$ cat src/rtl/bdu_nd.sv
// -----------------------------------------------------------------------------
// bdu_nd -- bit-serial squared-distance unit with early termination
//
// Receives a query and a reference point one bit-plane per beat, MSB first,
// with all D dimensions in each plane. It accumulates the exact squared
// Euclidean distance. After every plane it checks a lower bound on the final
// distance against the kth-nearest threshold, and abandons the point early
// once that bound reaches the threshold.
//
// Parameters
//   B   coordinate width, equal to the number of planes per point
//   D   number of dimensions (1..16)
//   TW  tag width
//   DW  distance / threshold / bound width
//
// Ports
//   clk, rst_n          clock; asynchronous active-low reset
//   et_en, threshold    early-termination enable and kth distance, sampled on
//                       the first beat of a point
//   in_valid/in_ready   input beat handshake
//   in_first, in_tag    plane-0 marker and point tag
//   q_plane, r_plane    query / reference bit of each dimension in this plane
//   out_valid/out_ready result handshake
//   out_term            1 = terminated early, 0 = completed
//   out_dist            exact distance, or the bound that caused termination
//   out_ref             reference coordinates, dimension d at [d*B +: B]
//   out_tag             tag of the point
// -----------------------------------------------------------------------------
module bdu_nd #(
    parameter int B  = 32,
    parameter int D  = 3,
    parameter int TW = 8,
    parameter int DW = 2*B + $clog2(D+1)
) (
    input  logic            clk,
    input  logic            rst_n,
    input  logic            et_en,
    input  logic [DW-1:0]   threshold,
    input  logic            in_valid,
    output logic            in_ready,
    input  logic            in_first,
    input  logic [TW-1:0]   in_tag,
    input  logic [D-1:0]    q_plane,
    input  logic [D-1:0]    r_plane,
    output logic            out_valid,
    input  logic            out_ready,
    output logic            out_term,
    output logic [DW-1:0]   out_dist,
    output logic [D*B-1:0]  out_ref,
    output logic [TW-1:0]   out_tag
);

    localparam int JW = $clog2(B+1);
    localparam int FW = B + 2;

    typedef enum logic [1:0] {S_IDLE, S_ACC, S_OUT} state_t;

    state_t          state_q, state_d;
    logic            et_q;
    logic [DW-1:0]   thr_q;
    logic [TW-1:0]   tag_q;
    logic [JW-1:0]   j_q, j_d;
    logic [DW-1:0]   p_q, p_d;

    logic            out_term_q;
    logic [DW-1:0]   out_dist_q;
    logic [D*B-1:0]  out_ref_q;
    logic [TW-1:0]   out_tag_q;

    logic            accept, load, done_beat, term_hit, clr;
    logic [D*DW-1:0] dp_flat;     // per-dimension increment of P for this beat
    logic [D*FW-1:0] abs_flat;    // |f_d| of the registered prefixes
    logic [D-1:0]    nz_vec;      // f_d != 0
    logic [D*B-1:0]  ref_full;    // reference bits including the current beat
    logic [D*B-1:0]  ref_part;    // received reference bits, left-aligned
    logic [JW-1:0]   rem_planes;  // B - j
    logic [DW-1:0]   sum_abs, nnz, lb_base, lb;

    assign rem_planes = JW'(B) - j_q;

    // -------------------------------------------------------------------------
    // Per-dimension prefix difference and reference shift register.
    // An in_first beat is applied on top of zeroed state, which handles both
    // the IDLE start and a restart in ACC.
    // -------------------------------------------------------------------------
    for (genvar gi = 0; gi < D; gi++) begin : g_dim
        logic signed [FW-1:0] f_q, f_d, fb;
        logic [B-1:0]         r_q, r_d, rb;
        logic [DW-1:0]        fe, dp;
        logic [FW-1:0]        af;

        always_comb begin
            fb  = in_first ? '0 : f_q;
            rb  = in_first ? '0 : r_q;
            fe  = {{(DW-FW){fb[FW-1]}}, fb};
            // f' = 2f + delta and f'^2 = 4f^2 + 4f*delta + delta^2
            case ({q_plane[gi], r_plane[gi]})
                2'b10: begin
                    f_d = (fb <<< 1) + FW'(1);
                    dp  = (fe << 2) + DW'(1);
                end
                2'b01: begin
                    f_d = (fb <<< 1) - FW'(1);
                    dp  = DW'(1) - (fe << 2);
                end
                default: begin
                    f_d = fb <<< 1;
                    dp  = '0;
                end
            endcase
            r_d = {rb[B-2:0], r_plane[gi]};
            af  = f_q[FW-1] ? FW'(-f_q) : FW'(f_q);
        end

        assign dp_flat[gi*DW +: DW]  = dp;
        assign abs_flat[gi*FW +: FW] = af;
        assign nz_vec[gi]            = |f_q;
        assign ref_full[gi*B +: B]   = r_d;
        assign ref_part[gi*B +: B]   = r_q << rem_planes;

        always_ff @(posedge clk or negedge rst_n) begin
            if (!rst_n) begin
                f_q <= '0;
                r_q <= '0;
            end else if (load) begin
                f_q <= f_d;
                r_q <= r_d;
            end else if (clr) begin
                f_q <= '0;
                r_q <= '0;
            end
        end
    end

    // -------------------------------------------------------------------------
    // Accumulator update and lower bound.
    // LB = sum over nonzero f of (|f|-1)^2, scaled to the full weight. The
    // arithmetic is modular in DW bits; the true results are non-negative and
    // fit, so wrap-around in intermediate terms cancels out.
    // -------------------------------------------------------------------------
    always_comb begin
        p_d     = (in_first ? '0 : p_q) << 2;
        sum_abs = '0;
        nnz     = '0;
        for (int d = 0; d < D; d++) begin
            p_d     = p_d + dp_flat[d*DW +: DW];
            sum_abs = sum_abs + DW'(abs_flat[d*FW +: FW]);
            nnz     = nnz + DW'(nz_vec[d]);
        end
        j_d     = (in_first ? '0 : j_q) + JW'(1);
        lb_base = p_q - (sum_abs << 1) + nnz;
        lb      = lb_base << {rem_planes, 1'b0};
    end

    // -------------------------------------------------------------------------
    // Control FSM
    // -------------------------------------------------------------------------
    always_ff @(posedge clk or negedge rst_n) begin
        if (!rst_n) state_q <= S_IDLE;
        else        state_q <= state_d;
    end

    // In ACC, j is always within 1..B-1: the Bth beat goes straight to OUT.
    assign term_hit = (state_q == S_ACC) && et_q && (j_q != '0) && (lb >= thr_q);

    always_comb begin
        state_d = state_q;
        case (state_q)
            S_IDLE: if (load) state_d = done_beat ? S_OUT : S_ACC;
            S_ACC: begin
                if (term_hit)       state_d = S_OUT;
                else if (done_beat) state_d = S_OUT;
            end
            S_OUT:  if (out_ready) state_d = S_IDLE;
            default: state_d = S_IDLE;
        endcase
    end

    always_comb begin
        in_ready = 1'b0;
        case (state_q)
            S_IDLE:  in_ready = rst_n;
            S_ACC:   in_ready = rst_n && !term_hit;
            default: in_ready = 1'b0;
        endcase
    end

    assign accept    = in_valid && in_ready;
    // Non-first beats in IDLE are accepted but not processed.
    assign load      = accept && (in_first || (state_q == S_ACC));
    assign done_beat = load && (j_d == JW'(B));
    assign clr       = (state_q == S_OUT) && out_ready;

    // -------------------------------------------------------------------------
    // Point registers and result registers
    // -------------------------------------------------------------------------
    always_ff @(posedge clk or negedge rst_n) begin
        if (!rst_n) begin
            et_q       <= 1'b0;
            thr_q      <= '0;
            tag_q      <= '0;
            j_q        <= '0;
            p_q        <= '0;
            out_term_q <= 1'b0;
            out_dist_q <= '0;
            out_ref_q  <= '0;
            out_tag_q  <= '0;
        end else begin
            if (load) begin
                j_q <= j_d;
                p_q <= p_d;
                if (in_first) begin
                    et_q  <= et_en;
                    thr_q <= threshold;
                    tag_q <= in_tag;
                end
            end else if (clr) begin
                j_q <= '0;
                p_q <= '0;
            end

            if (done_beat) begin
                out_term_q <= 1'b0;
                out_dist_q <= p_d;
                out_ref_q  <= ref_full;
                out_tag_q  <= in_first ? in_tag : tag_q;
            end else if (term_hit) begin
                out_term_q <= 1'b1;
                out_dist_q <= lb;
                out_ref_q  <= ref_part;
                out_tag_q  <= tag_q;
            end
        end
    end

    assign out_valid = (state_q == S_OUT);
    assign out_term  = out_term_q;
    assign out_dist  = out_dist_q;
    assign out_ref   = out_ref_q;
    assign out_tag   = out_tag_q;

endmodule

$ cat config.mk
export PLATFORM = ihp-sg13g2
export DESIGN_NAME = bdu_nd
export DESIGN_NICKNAME = d
export VERILOG_FILES = /design/src/rtl/bdu_nd.sv
export SDC_FILE = /design/constraint.sdc
export NUM_CORES = 2
export LEC_CHECK = 0
export BUFFER_PORTS_ARGS = -buffer_cell sg13g2_buf_2
export CORE_AREA = 18 18 648 651
export CTS_BUF_LIST = sg13g2_buf_8
export DETAILED_ROUTE_END_ITERATION = 12
export DIE_AREA = 0 0 666 669
export SLEW_MARGIN = 20
export SYNTH_ARGS = -nofsm -noshare
export SYNTH_HDL_FRONTEND = slang
export SYNTH_SLANG_ARGS = --single-unit
$ cat constraint.sdc
create_clock -name clk -period 9.6 [get_ports clk]
set_input_delay 0.48 -clock clk [delete_from_list [all_inputs] [get_ports clk]]
set_output_delay 0.48 -clock clk [all_outputs]
set_load 0.005 [all_outputs]
==> results.json <==
{
  "dr.first_iter.drc_count": 6154,
  "worst_path_max_delay_cell": "or4_1",
  "rsz0062_at_grt": "true",
  "hold_violations": 0,
  "maxSlewHeadroom": 0.688,
  "grt_pass1_wl_um": 478000,
  "multiInputGateArea_mm2": 0.0759,
  "ant_nets": 0,
  "antenna_found_initial": 9,
  "hp-class": "input pin to flop",
  "r2r_cells": 50,
  "cp.required_ns": 9.12,
  "critical-path-max-stage-delay_ns": 0.31,
  "busiest_layer": "Metal2",
  "yosys.cell_types.count": 42,
  "skew_ns": 0.0554,
  "root_buffer": "buf_8",
  "crit_type": "flop to primary output",
  "dr_wl_metal3_um": 150000,
  "metal4_usage": 0.0118,
  "firstDrtPassIters": 5,
  "tightest_slew_ns": 0.783,
  "cts_tree": "built",
  "violations": "fanout limit",
  "vias_per_cell": 7.30,
  "setup_viol": 0,
  "drv_cap": 0,
  "clockBufferDepth": 3,
  "std_cell_rows": 167,
  "ys_seq_elements": 518,
  "core_mm2": 0.398,
  "slew_viol_final": 0,
  "use_metal2": 0.212,
  "portBuffers": 258,
  "nFillCells": 27500,
  "ys_warn_count": 1,
  "yosysTopAreaCellShare": 0.214,
  "area.growth.synth_to_final_pct": -2.56,
  "yosys-top-cells-area": "dfrbpq_1, o21ai_1, nand2_1",
  "grt_use_total": 0.0917,
  "worstPathArrival_ns": 8.59,
  "final_cells": 9393,
  "layout.nets": 9462,
  "ff2ff_setup_slack_ns": 0.59,
  "critPathMaxFanout": 8,
  "grt_util_metal3": 0.150,
  "grt_max_degree": 17,
  "overflow": 0,
  "syn_nets": 9653,
  "crit_path_end_kind": "primary output",
  "ys_seq_area_frac": 0.214,
  "clk_latency_ns": 0.44,
  "status": "finished, violations left",
  "die_area_mm2": 0.446,
  "gp_congestion": 0.589,
  "htree_levels": 4,
  "path_common_cell": "a221oi_1",
  "hold_depth": 2,
  "syn_inst": 9567,
  "period_minus_slack_ns": 9.07,
  "dpl.cell_count": 9187,
  "seqCellArea_mm2": 0.0254,
  "grt_pass1_vias": 63900,
  "cts_buffers": 83,
  "numClockSinks": 518,
  "wl_um": 333000,
  "synthFlopType": "dfrbpq_1",
  "netlist_area_mm2": 0.119,
  "synth.avg_cell_area_um2": 12.4,
  "dieWidth_um": 666,
  "fanout_violations": 1,
  "start_util": 0.298,
  "drive_gt1_frac": 0.0614,
  "vias": 68500,
  "metal4_length_um": 33100,
  "antenna_cells": 0,
  "wire_per_inst_um": 35.4,
  "critPathLaunchType": "flop",
  "dpl.hpwl_um": 279000,
  "nWellTaps": 0,
  "yosys.area.top_type": "dfrbpq_1",
  "post-route-drc-count": 0,
  "fmax_ghz": 0.110,
  "io_pins": 259,
  "clkTransAtPathRegs_ns": 0.04,
  "metal2Wirelength_um": 149000,
  "die_h_um": 669,
  "post-route-period-util": 0.945
}
-- logic make-up (layout without fill, tap and decap cells) --
kind of cell    count (synthesis)  in the layout  share of synthesized area
xor+xnor                      575            575                     0.0704
simple gates                 3820           3820                      0.285
buf+inv                      1863           1689                      0.146
mux                           422            422                     0.0815
compound gates               2369           2369                      0.202
flops                         518            518                      0.214
-- stage by stage --
step	cell area (um2)	setup TNS [ns]	utilization	setup slack, ns	hold slack [ns]
global route	116000	-0.106	0.291	-0.106	0.00337
global placement	112000	0	0.282	0.183	0.271
detailed placement	112000	0	0.282	0.0824	0.278
finish	116000	0	0.291	0.527	0.247
CTS	114000	0	0.288	0.0104	0.123
floorplan	119000	0	-	2.74	0.266
-- synthesized netlist by cell type, types with 249 or more instances --
cell      number
o21ai_1     1074
nand2_1      946
buf_1        934
nor2_1       835
a21oi_1      589
nand3_1      522
dfrbpq_1     518
xnor2_1      448
mux2_1       321
inv_1        309
buf_2        290
nor3_1       257
nand2b_1     249
-- metal layers --
layer   vias to the layer above  share of wire
Metal1                    32700              -
Metal2                    32300           0.45
Metal3                     3421           0.45
Metal4                      139          0.099
Metal5                        -         0.0023
-- what timing repair did --
action	4_1_cts	5_1_grt
setup buffers	0	86
hold buffers	0	18
pin swaps	1	52
endpoints found under the hold margin	0	18
resized for setup	0	10
endpoints found under the setup margin	6	514
-- layout by cell type (no fill, tap or decap), types with 76 or more instances in the layout --
master and n:
dfrbpq_1 518, xnor2_1 448, nor4_1 92, buf_2 321, buf_1 911, buf_8 106, nand2_1 945, inv_1 311
nor2b_1 95, o21ai_1 1074, mux2_1 321, nand2b_1 249, mux4_1 101, nor2_1 833, nor3_1 257, a22oi_1 246
a21oi_1 588, xor2_1 127, nand3_1 522, or2_1 138, a221oi_1 207, or3_1 76, nand4_1 131, and2_1 179
a21o_1 226
-- state kept, by name (all words and copies together) (netlist names) --
signal     count
et_q           1
g_dim.f_q    102
thr_q         66
out_term       1
state_q        2
out_ref       96
out_tag        8
j_q            6
out_dist      66
g_dim.r_q     96
p_q           66
tag_q          8
-- worst paths after layout --
check | start | endpoint
max | g_dim[2].f_q[0] | in_ready
max in group asynchronous | rst_n | thr_q[19]
min in group asynchronous | rst_n | tag_q[1]
min | in_tag[4] | tag_q[4]
max reg2reg | g_dim[2].f_q[0] | out_ref[71]
min reg2reg | out_ref[90] | out_ref[90]
-- cell type report --
cell class,count,share of cell area
sequential,518,0.220
clock buffer,99,0.0202
clock inverter,3,0.000157
inverter,313,0.0148
multi-input combinational,7186,0.657
timing repair buffer,1274,0.0885
-- critical path: cells and delay by family, from the launching register on --
kind	cells	cell delay, ns
compound gates	20	3.08
xor+xnor	2	0.43
buf+inv	8	1.47
flops	1	0.24
simple gates	16	2.92
Power is left out: the tool's default activity adds up to more than one toggle a clock period on the data nets, which glitch-free logic cannot reach.
